==> src/rtl/xb_info_scan_ctrl.sv <==
// XB_INFO scan sequencer: signature check, entry count, entry streaming.
// Optional grant-wait timeout enabled by XB_INFO_SCAN_TIMEOUT_EN.
module xb_info_scan_ctrl #(
  parameter logic [7:0] INFO_ADDR  = 8'hFF,
  parameter logic [7:0] VALID_ADDR = 8'hFC,
  parameter logic [7:0] SIG0       = 8'h88,
  parameter logic [7:0] SIG1       = 8'h76,
  parameter logic [7:0] SIG2       = 8'h82,
  parameter logic [7:0] SIG3       = 8'h56,
  parameter logic [7:0] MAX_ENT    = 8'd16
`ifdef XB_INFO_SCAN_TIMEOUT_EN
  ,
  parameter logic [15:0] TIMEOUT_CYC = 16'd1024
`endif
) (
  input  logic       clk,
  input  logic       rstn,
  input  logic       start,
  output logic       busy,
  output logic       done,
  output logic       sig_ok,
  output logic       err,
  output logic [7:0] num_entries,
  output logic       bus_req,
  input  logic       bus_gnt,
  output logic [7:0] ramadr,
  output logic       ramre,
  output logic       ramwe,
  output logic [7:0] dbus_wr,
  input  logic [7:0] dbus_rd,
  output logic       ent_valid,
  input  logic       ent_ready,
  output logic [7:0] ent_addr,
  output logic [7:0] ent_data
);

  typedef enum logic [3:0] {
    IDLE, REQ, WR_SIG, RD_SIG, WR_BASE,
    RD_NUM, RD_ENT, OUT, FIN
  } state_e;

  state_e      state_q, state_d;
  logic [1:0]  sig_idx_q, sig_idx_d;
  logic [7:0]  k_q, k_d;
  logic [7:0]  n_q, n_d;
  logic [7:0]  ent_addr_q, ent_addr_d;
  logic [7:0]  ent_data_q, ent_data_d;
  logic [7:0]  num_q, num_d;
  logic        sig_ok_q, sig_ok_d;
  logic        err_q, err_d;
  logic [7:0]  sig_exp;

`ifdef XB_INFO_SCAN_TIMEOUT_EN
  logic [15:0] to_q, to_d;
  logic        pend;

  assign pend = (state_q == WR_SIG) || (state_q == RD_SIG)
             || (state_q == WR_BASE) || (state_q == RD_NUM)
             || (state_q == RD_ENT);
`endif

  always_comb begin
    unique case (sig_idx_q)
      2'd0: sig_exp = SIG0;
      2'd1: sig_exp = SIG1;
      2'd2: sig_exp = SIG2;
      2'd3: sig_exp = SIG3;
    endcase
  end

  always_comb begin
    state_d    = state_q;
    sig_idx_d  = sig_idx_q;
    k_d        = k_q;
    n_d        = n_q;
    ent_addr_d = ent_addr_q;
    ent_data_d = ent_data_q;
    num_d      = num_q;
    sig_ok_d   = sig_ok_q;
    err_d      = err_q;
    bus_req    = 1'b0;
    ramre      = 1'b0;
    ramwe      = 1'b0;
    ramadr     = 8'h00;
    dbus_wr    = 8'h00;
    done       = 1'b0;

    unique case (state_q)
      IDLE: begin
        if (start) begin
          sig_ok_d = 1'b0;
          err_d    = 1'b0;
          num_d    = 8'h00;
          state_d  = REQ;
        end
      end
      REQ: begin
        bus_req = 1'b1;
        state_d = WR_SIG;
      end
      WR_SIG: begin
        bus_req = 1'b1;
        if (bus_gnt) begin
          ramwe     = 1'b1;
          ramadr    = INFO_ADDR;
          dbus_wr   = VALID_ADDR;
          sig_idx_d = 2'd0;
          state_d   = RD_SIG;
        end
      end
      RD_SIG: begin
        bus_req = 1'b1;
        if (bus_gnt) begin
          ramre  = 1'b1;
          ramadr = INFO_ADDR;
          if (dbus_rd != sig_exp) begin
            err_d    = 1'b1;
            sig_ok_d = 1'b0;
            state_d  = FIN;
          end else if (sig_idx_q == 2'd3) begin
            sig_ok_d = 1'b1;
            state_d  = WR_BASE;
          end else begin
            sig_idx_d = sig_idx_q + 2'd1;
          end
        end
      end
      WR_BASE: begin
        bus_req = 1'b1;
        if (bus_gnt) begin
          ramwe   = 1'b1;
          ramadr  = INFO_ADDR;
          state_d = RD_NUM;
        end
      end
      RD_NUM: begin
        bus_req = 1'b1;
        if (bus_gnt) begin
          ramre  = 1'b1;
          ramadr = INFO_ADDR;
          num_d  = dbus_rd;
          k_d    = 8'd1;
          if (dbus_rd == 8'd0) begin
            state_d = FIN;
          end else if (dbus_rd > MAX_ENT) begin
            err_d   = 1'b1;
            n_d     = MAX_ENT;
            state_d = RD_ENT;
          end else begin
            n_d     = dbus_rd;
            state_d = RD_ENT;
          end
        end
      end
      RD_ENT: begin
        bus_req = 1'b1;
        if (bus_gnt) begin
          ramre      = 1'b1;
          ramadr     = INFO_ADDR;
          ent_data_d = dbus_rd;
          ent_addr_d = k_q;
          state_d    = OUT;
        end
      end
      OUT: begin
        bus_req = 1'b1;
        if (ent_ready) begin
          if (k_q == n_q) begin
            state_d = FIN;
          end else begin
            k_d     = k_q + 8'd1;
            state_d = RD_ENT;
          end
        end
      end
      FIN: begin
        done = 1'b1;
        // A start coinciding with done begins the next scan directly.
        if (start) begin
          sig_ok_d = 1'b0;
          err_d    = 1'b0;
          num_d    = 8'h00;
          state_d  = REQ;
        end else begin
          state_d = IDLE;
        end
      end
      default: state_d = IDLE;
    endcase

`ifdef XB_INFO_SCAN_TIMEOUT_EN
    to_d = 16'd0;
    if (pend && !bus_gnt) begin
      if (to_q == 16'(TIMEOUT_CYC - 16'd1)) begin
        err_d   = 1'b1;
        state_d = FIN;
      end else begin
        to_d = to_q + 16'd1;
      end
    end
`endif
  end

  always_ff @(posedge clk or negedge rstn) begin
    if (!rstn) begin
      state_q    <= IDLE;
      sig_idx_q  <= 2'd0;
      k_q        <= 8'd0;
      n_q        <= 8'd0;
      ent_addr_q <= 8'd0;
      ent_data_q <= 8'd0;
      num_q      <= 8'd0;
      sig_ok_q   <= 1'b0;
      err_q      <= 1'b0;
    end else begin
      state_q    <= state_d;
      sig_idx_q  <= sig_idx_d;
      k_q        <= k_d;
      n_q        <= n_d;
      ent_addr_q <= ent_addr_d;
      ent_data_q <= ent_data_d;
      num_q      <= num_d;
      sig_ok_q   <= sig_ok_d;
      err_q      <= err_d;
    end
  end

`ifdef XB_INFO_SCAN_TIMEOUT_EN
  always_ff @(posedge clk or negedge rstn) begin
    if (!rstn) to_q <= 16'd0;
    else       to_q <= to_d;
  end
`endif

  assign busy        = (state_q != IDLE);
  assign ent_valid   = (state_q == OUT);
  assign ent_addr    = ent_addr_q;
  assign ent_data    = ent_data_q;
  assign sig_ok      = sig_ok_q;
  assign err         = err_q;
  assign num_entries = num_q;

endmodule
==> config.mk <==
export PLATFORM = asap7
export DESIGN_NAME = xb_info_scan_ctrl
export DESIGN_NICKNAME = d
export VERILOG_FILES = /design/src/rtl/xb_info_scan_ctrl.sv
export SDC_FILE = /design/constraint.sdc
export NUM_CORES = 1
export LEC_CHECK = 0
export BUFFER_PORTS_ARGS = -buffer_cell BUFx2_ASAP7_75t_R
export CAP_MARGIN = 0
export CORE_UTILIZATION = 42
export CORNER = BC
export CTS_BUF_LIST = BUFx8_ASAP7_75t_R
export CTS_CLUSTER_SIZE = 16
export DETAILED_ROUTE_END_ITERATION = 10
export PLACE_DENSITY = 0.77
export SYNTH_ARGS = -nofsm -noshare
export SYNTH_HDL_FRONTEND = slang
export SYNTH_SLANG_ARGS = --single-unit
==> constraint.sdc <==
# times in ps, capacitances in fF
create_clock -name clk -period 190 [get_ports clk]
set_clock_uncertainty 10 [all_clocks]
set_input_delay 38 -clock clk [delete_from_list [all_inputs] [get_ports clk]]
set_output_delay 38 -clock clk [all_outputs]
set_load 1 [all_outputs]
==> results.cfg, run 1 <==
[sta]
setup_tns_ps = -1330
finalCritPeriodShare_pct = 122
rsz0062_at_grt = true
hold_viol = 0
slew_violations = 0
worst_slew_pin_slew_ps = 81.6
holdWs_ps = 0.145
layout_setup_ws_ps = -42.6
slew_headroom_pct = 74.5
min_period_ps = 233
fmax_mhz = 4300
setup_viol = 63

[global_routing]
grt_use_total_pct = 8.55
grt_pass1_wl_um = 1540
m4_usage_pct = 2.79
grt_pass1_vias = 3264
top_usage_layer = M2
gr-usage-m3_pct = 17.5
grt-ovfl-total = 0
global_route.usage.m2_pct = 19.7
grt_max_degree = 24

[place]
gp_congestion = 0.567
dp_hpwl_um = 679
numPortBuffers = 58

[status]
status = complete, but fails checks
violations = negative setup slack

[min_path]
hold_class = primary input to asynchronous set/reset pin

[critical_path]
worstSetupPathType = flop to output pin
path_common_cell = BUFx3
cp-end-kind = output pin
crit_path_max_incr_delay_ps = 58
critPathMaxFanout = 5
cp-startpoint = state_q[2]
arrival_ps = 185
cp.required_ps = 142
reg2reg_from = state_q[2]
worstPathCellList = INVx2, BUFx3, AND4x1, OR2x2, BUFx3
cp-start-kind = flop
cp_slowest_cell = DFFASRHQNx1

[cts]
clock-sinks = 45
cts_tree = done
ctsHoldBuffers = 0
clk_pin_slew_ps = 14
numCtsBuffers = 5
cts-root-buf = BUFx8
clk_path_buf_depth = 2
htreeDepth = 2
clock_latency_ps = 38

[pwr]
pwr-share-seq_pct = 26.2
power_mw = 2.41
combPwrFrac_pct = 63.3
switching_share_pct = 36.5
p_leak_nw = 36.0
p_clk_share_pct = 10.5
ir_drop_mv = 14.1
total_switching_power_uw = 880
power_density_nw_per_um2 = 41000
internal_power_mw = 1.53

[routing]
ant_nets = 0
drc = 0
drt_pre_antenna_iters = 4
vias_per_cell = 6.36
finalWirelength_um = 953
first_iter_violations = 94
wl_per_cell_um = 1.71
vias = 3534

[synth]
synth_area_leaders = DFFASRHQNx1 (43%), INVx1 (5.7%), AO21x1 (4.9%)
synth_compound_area_share_pct = 22.1
syn-cell-area_um2 = 39.6
synth_xor_area_share_pct = 1.62
synth_seq_cells = 45
synth_fa_ha_area_share_pct = 0
syn_area_per_cell_um2 = 0.131
yosys_warnings = 1
synth.top_cell.area_share_pct = 43.1
synth.distinct_cells = 34
synthSimpleGateAreaFrac_pct = 20.8
ys_seq_area_share_pct = 43.1
synth_comb_area_leader = compound AO/OA/AOI/OAI gates
synth_largest_area_cell = DFFASRHQNx1
syn_inst = 302

[die]
start_util_pct = 43.4
pin_count = 61
die_y_um = 11.7
dieArea_um2 = 137
core-area_um2 = 91.3
placementRows = 35
die_x_um = 11.7

[finish]
syn_to_final_growth_pct = 48.2
n_antenna_cell = 0
drive_gt1_share_pct = 49.4
fillers = 417
layout_commonest_cell = BUFx3
fin_nets = 498
final_cell_mix = BUFx3 (101), INVx1 (51), DFFASRHQNx1 (45), TIEHIx1 (45), BUFx2 (38)

[run]
cap_viol_max_count = 0
area by class of cell:
| type | count | area, um^2 | area share, % |
|---|---|---|---|
| Clock buffer | 5 | 0.875 | 1.49 |
| Clock inverter | 3 | 0.219 | 0.373 |
| Inverter | 56 | 2.58 | 4.40 |
| Multi-Input combinational cell | 170 | 19.2 | 32.7 |
| Sequential cell | 45 | 17.1 | 29.1 |
| Tap cell | 70 | 2.04 | 3.48 |
| Tie cell | 47 | 2.06 | 3.50 |
| Timing Repair Buffer | 160 | 14.7 | 25.0 |
critical path, delay by kind of cell (launching register included):
kind | cells | cell delay (ps)
flip-flops | 1 | 58
AND/OR/NAND/NOR | 2 | 44
buffers and inverters | 3 | 44
what timing repair did:
item | CTS | global route
endpoints found under the hold margin | 0 | 0
gates cloned | 2 | 0
pin swaps | 29 | 15
resized for setup | 53 | 22
setup buffers | 31 | 10
endpoints found under the setup margin | 63 | 64
cell families after synthesis:
kind of cell              Yosys count
AOI/OAI and AO/OA                  80
xor gates and xnor gates            4
buffers and inverters              85
DFF                                45
other                               2
and+or+nand+nor                    86
stage by stage:
| step | setup WS [ps] | std cells | util (%) | instance area, um^2 |
|---|---|---|---|---|
| after floorplan | -19.4 | 347 | - | 41.8 |
| after global placement | -19.0 | 510 | 56.4 | 51.5 |
| after detailed placement | -22.2 | 510 | 56.4 | 51.5 |
| after CTS | -39.4 | 549 | 62.4 | 57.0 |
| after global routing | -45.9 | 556 | 64.2 | 58.7 |
| final | -42.6 | 556 | 64.2 | 58.7 |
routing by layer:
layer  routed length [um]  vias to the layer above
M1                      -                     1337
M2                    334                     1906
M7                      0                        -
M4                    126                       32
M3                    462                      259
M6                      0                        0
M5                     29                        0
power by group through the flow:
stage | logic [mW] | clock network, mW | registers [mW]
6_report | 1.52 | 0.253 | 0.630
5_1_grt | 1.58 | 0.268 | 0.640
4_1_cts | 1.45 | 0.257 | 0.621
3_5_place_dp | 1.21 | 0 | 0.633
3_3_place_gp | 1.20 | 0 | 0.630
2_1_floorplan | 0.839 | 0 | 0.621
cell usage after synthesis, drive strengths merged:
library cell	count
OA22	2
OA21	16
OAI21	13
OR3	7
TIEHI	1
AND2	9
AO221	2
AOI22	2
AO32	10
NOR2	10
AO21	23
OA211	5
AND4	16
DFFASRHQN	45
INV	56
OR5	4
XOR2	4
TIELO	1
OR2	3
AO211	1
BUF	29
AND3	6
AOI21	6
AND5	1
NAND2	17
OR4	13
worst paths after layout:
| check | to | slack, ps | cells after the start |
|---|---|---|---|
| min in group clk | num_entries[7] | 11 | 2 |
| setup / recovery | ramre | -43 | 5 |
| max in group asynchronous | n_q[4] | 114 | 2 |
| hold reg to reg | sig_ok | 28 | 1 |
| setup reg to reg | state_q[2] | -42 | 7 |
| hold / removal | ent_data[7] | 0.1 | 1 |
sequential cells by signal, indices dropped and copies added (netlist names):
signal	flops
ent_addr	8
err	1
state_q	4
k_q	8
n_q	5
num_entries	8
sig_idx_q	2
ent_data	8
sig_ok	1
(Power assumes the default switching activity.)
==> run 2: changes to the inputs <==
- CELL_PAD_IN_SITES_DETAIL_PLACEMENT: not set -> 0
- CELL_PAD_IN_SITES_GLOBAL_PLACEMENT: not set -> 1
- CORE_UTILIZATION: 42 -> 41
- PLACE_DENSITY: 0.77 -> 0.9
==> results.cfg, run 2 (same netlist as run 1, synthesis figures left out) <==
[status]
status = complete, but fails checks
violations = negative setup slack

[finish]
multi_input_area_um2 = 18.9
syn_to_final_growth_pct = 47.6
fin_nets = 497
seqCellArea_um2 = 17.1
finish.utilization_pct = 61.5
n_antenna_cell = 0
drive_gt1_share_pct = 49.5
layoutNonFillerInstCount = 557
fillers = 483
layout_commonest_cell = BUFx3
final_cell_mix = BUFx3 (101), INVx1 (49), DFFASRHQNx1 (45), TIEHIx1 (45), BUFx2 (40)

[place]
dp_hpwl_um = 702
post-place-ws_ps = -41.2
numPortBuffers = 58
gp_congestion = 0.584
place_inst = 519

[cts]
clock-sinks = 45
clk_pin_slew_ps = 15
cts-root-buf = BUFx8
cts_tree = done
numCtsBuffers = 5
htreeDepth = 2
clock_latency_ps = 38
clk_path_buf_depth = 2

[global_routing]
grt_use_total_pct = 8.49
grt-ovfl-total = 0
grt_pass1_vias = 3320
grt_max_degree = 33
grt_pass1_wl_um = 1560

[routing]
m4WireLength_um = 94
finalWirelength_um = 955
drc = 0
ant_nets = 0
first_iter_violations = 96
vias_per_cell = 6.24
drt_pre_antenna_iters = 4
wirelength_m2_um = 331
vias = 3478
wl_m3_um = 491
wl_per_cell_um = 1.71

[sta]
rsz0062_at_grt = true
min_period_ps = 236
slew_violations = 0
slew_headroom_pct = 81.3
layout_setup_ws_ps = -46.5
setup_viol = 63
setup_tns_ps = -1252
finalCritPeriodShare_pct = 124
fmax_mhz = 4230
worst_slew_pin_slew_ps = 59.8
hold_viol = 0

[pwr]
power_density_nw_per_um2 = 40900
p_leak_nw = 35.6
ir_drop_mv = 12.4

[critical_path]
cp.required_ps = 142
r2r_setup_slack_ps = -32
arrival_ps = 188
worstSetupPathType = flop to output pin
cp-start-kind = flop
critPathMaxFanout = 4
cp-end-kind = output pin

[die]
core-area_um2 = 95.0
placementRows = 36
start_util_pct = 41.7
dieArea_um2 = 140
die_y_um = 11.8
die_x_um = 11.8
pin_count = 61

[run]
cap_viol_max_count = 0

[min_path]
hold_class = primary input to asynchronous set/reset pin
-- run 2: cell count changes in the layout (fill, tap and decap cells not counted), sizes merged --
cell	previous run	this run
INV	59	58
-- run 2: metrics by stage --
| step | hold WS (ps) | total power [mW] | cell area, um^2 |
|---|---|---|---|
| after floorplan | 11.1 | 1.46 | 41.8 |
| after global placement | 28.1 | 1.84 | 52.1 |
| after detailed placement | 29.7 | 1.85 | 52.1 |
| after CTS | 6.98 | 2.33 | 57.5 |
| after global routing | 7.37 | 2.48 | 58.4 |
| final | 5.89 | 2.39 | 58.4 |
-- run 2: worst paths after layout --
path / end / start / depth (start not counted)
min: err / rstn / 2
min reg2reg: sig_ok / sig_ok / 1
max reg2reg: state_q[2] / state_q[1] / 8
max in group asynchronous: ent_addr[7] / rstn / 3
min in group clk: num_entries[1] / dbus_rd[1] / 2
max: ramre / state_q[2] / 6
-- run 2: area by class of cell --
class	count	share of cell area (%)
flip-flops and latches	45	29.2
clock inverters	2	0.274
well taps	72	3.59
inverters	56	4.44
tie cells	47	3.52
multi-input cells	170	32.4
clock buffers	6	1.80
repair buffers	159	24.8
-- run 2: critical path, stage by stage (launching register included) --
cell and delay [ps]:
DFFASRHQNx1 53, BUFx3 21, INVx2 7, AND4x2 26
OA21x2 17, OR2x2 14, BUFx3 12
-- run 2: repair_timing --
item / CTS / global route
endpoints found under the setup margin: 63 / 63
setup buffers: 22 / 6
gates resized for setup: 61 / 9
hold buffers: 1 / 0
endpoints found under the hold margin: 13 / 0
pin swaps: 27 / 19
cloned: 2 / 0
-- run 2: where the power goes --
part | total, mW | switching, mW | internal [mW] | leakage, nW
combinational | 1.49 | 0.656 | 0.834 | 29.5
clock | 0.276 | 0.127 | 0.149 | 1.03
sequential | 0.627 | 0.0893 | 0.537 | 5.11
total | 2.39 | 0.872 | 1.52 | 35.6
-- run 2: routing by layer --
metal | track usage, % | part of all wire [%]
M2 | 18.6 | 35
M3 | 17.9 | 51
M4 | 2.50 | 9.8
M5 | 2.35 | 4.0
M6 | 0 | 0
M7 | 0 | 0
==> run 3: changes to the inputs <==
- CORE_UTILIZATION: 41 -> 42
- PLACE_DENSITY: 0.9 -> 0.89
- clock period: 190 -> 240 ps (I/O delays scaled with it)
==> results.cfg, run 3 (same netlist as run 1, synthesis figures left out) <==
[cts]
cts_tree = done
clk_path_buf_depth = 2
htreeDepth = 2
cts-root-buf = BUFx8
clock-sinks = 45
numCtsBuffers = 5
clock_latency_ps = 38
ctsHoldBuffers = 0
clk_pin_slew_ps = 15

[sta]
hold_viol = 0
setup_viol = 0
finalCritPeriodShare_pct = 99.1
slew_violations = 0
setup_tns_ps = 0
fmax_mhz = 4200
holdWs_ps = 19.2
rsz0062_at_grt = true
min_period_ps = 238
worst_slew_pin_slew_ps = 162
slew_headroom_pct = 49.3

[min_path]
hold_class = primary input to flop

[critical_path]
cp.required_ps = 182
arrival_ps = 180
cp_slowest_cell = DFFASRHQNx1
worstPathCellList = BUFx3, BUFx6f, OR3x1, AND4x2, BUFx3
cp-end-kind = output pin
path_common_cell = BUFx3
critPathMaxFanout = 8
cp-start-kind = flop
crit_path_max_incr_delay_ps = 46
worstSetupPathType = flop to output pin

[finish]
seqCellArea_um2 = 17.1
fin_nets = 429
fillers = 510
syn_to_final_growth_pct = 27.0
n_antenna_cell = 0
multi_input_area_um2 = 17.7
layoutNonFillerInstCount = 487
layout_commonest_cell = INVx1
fin_area_um2 = 50.3
final_cell_mix = INVx1 (51), BUFx2 (49), DFFASRHQNx1 (45), TIEHIx1 (45), BUFx3 (35)
drive_gt1_share_pct = 36.2

[die]
pin_count = 61
placementRows = 35
dieArea_um2 = 137
start_util_pct = 43.4
die_x_um = 11.7
die_y_um = 11.7
core-area_um2 = 91.3

[pwr]
power_mw = 1.64
power_density_nw_per_um2 = 32700
p_leak_nw = 26.1
ir_drop_mv = 9.32

[place]
place_inst = 468
gp_congestion = 0.579
dpl_cell_area_um2 = 47.6
dp_hpwl_um = 643
numPortBuffers = 58

[global_routing]
grt_max_degree = 46
grt_pass1_vias = 2900
grt-ovfl-total = 0
grt_pass1_wl_um = 1360
grt_use_total_pct = 7.54

[routing]
m4WireLength_um = 100
finalWirelength_um = 833
ant_nets = 0
vias_per_cell = 6.42
top_layer_used = M5
wirelength_m2_um = 317
wl_per_cell_um = 1.71
wl_m3_um = 390
vias = 3125
drt_pre_antenna_iters = 4
first_iter_violations = 142
drc = 0

[status]
status = finished, final reports clean

[run]
cap_viol_max_count = 0
run 3: cell types whose count changed in the layout (fill, tap and decap cells not counted), sizes merged:
cell and change:
BUF -69, INV +1
run 3: timing repair:
item	CTS	global route
setup buffers	8	3
gates cloned	0	0
setup endpoints to repair	16	16
pin swaps	4	2
resized for setup	7	15
run 3: worst paths after layout:
path / from / end / slack [ps] / depth (start not counted)
setup / recovery: state_q[0] / ramadr[3] / 2 / 5
hold / removal: dbus_rd[0] / ent_data[0] / 19 / 2
setup reg to reg: state_q[1] / k_q[2] / 11 / 8
hold reg to reg: sig_ok / sig_ok / 28 / 1
max in group asynchronous: rstn / num_entries[1] / 162 / 1
min in group asynchronous: rstn / state_q[3] / 22 / 1
run 3: power by group:
group	switching, mW	internal [mW]	total (mW)
Sequential	0.0615	0.426	0.487
Combinational	0.458	0.492	0.950
Clock	0.104	0.102	0.206
run 3: layout make-up:
cell class	count	share of cell area [%]
Tap cell	70	4.06
Clock inverter	3	0.493
Multi-Input combinational cell	170	35.2
Inverter	56	5.13
Timing Repair Buffer	91	15.4
Sequential cell	45	33.9
Clock buffer	5	1.74
Tie cell	47	4.09
run 3: routing by layer:
layer | vias up | GRT usage [%]
M1 | 1199 | -
M4 | 34 | 2.82
M2 | 1662 | 17.4
M7 | - | 0
M5 | 0 | 1.80
M6 | 0 | 0
M3 | 230 | 14.9
run 3: critical path, delay by kind of cell (launching register included):
| kind | cells | cell delay, ps |
|---|---|---|
| simple gates | 2 | 46 |
| flops | 1 | 46 |
| buf+inv | 3 | 49 |
run 3: per-stage QoR:
step                util (%)  setup slack [ps]
global placement        52.1              16.8
floorplan                  -              25.1
detailed placement      52.1              14.7
CTS                     54.4             0.590
finish                  55.1              2.04
global route            55.1             -1.95
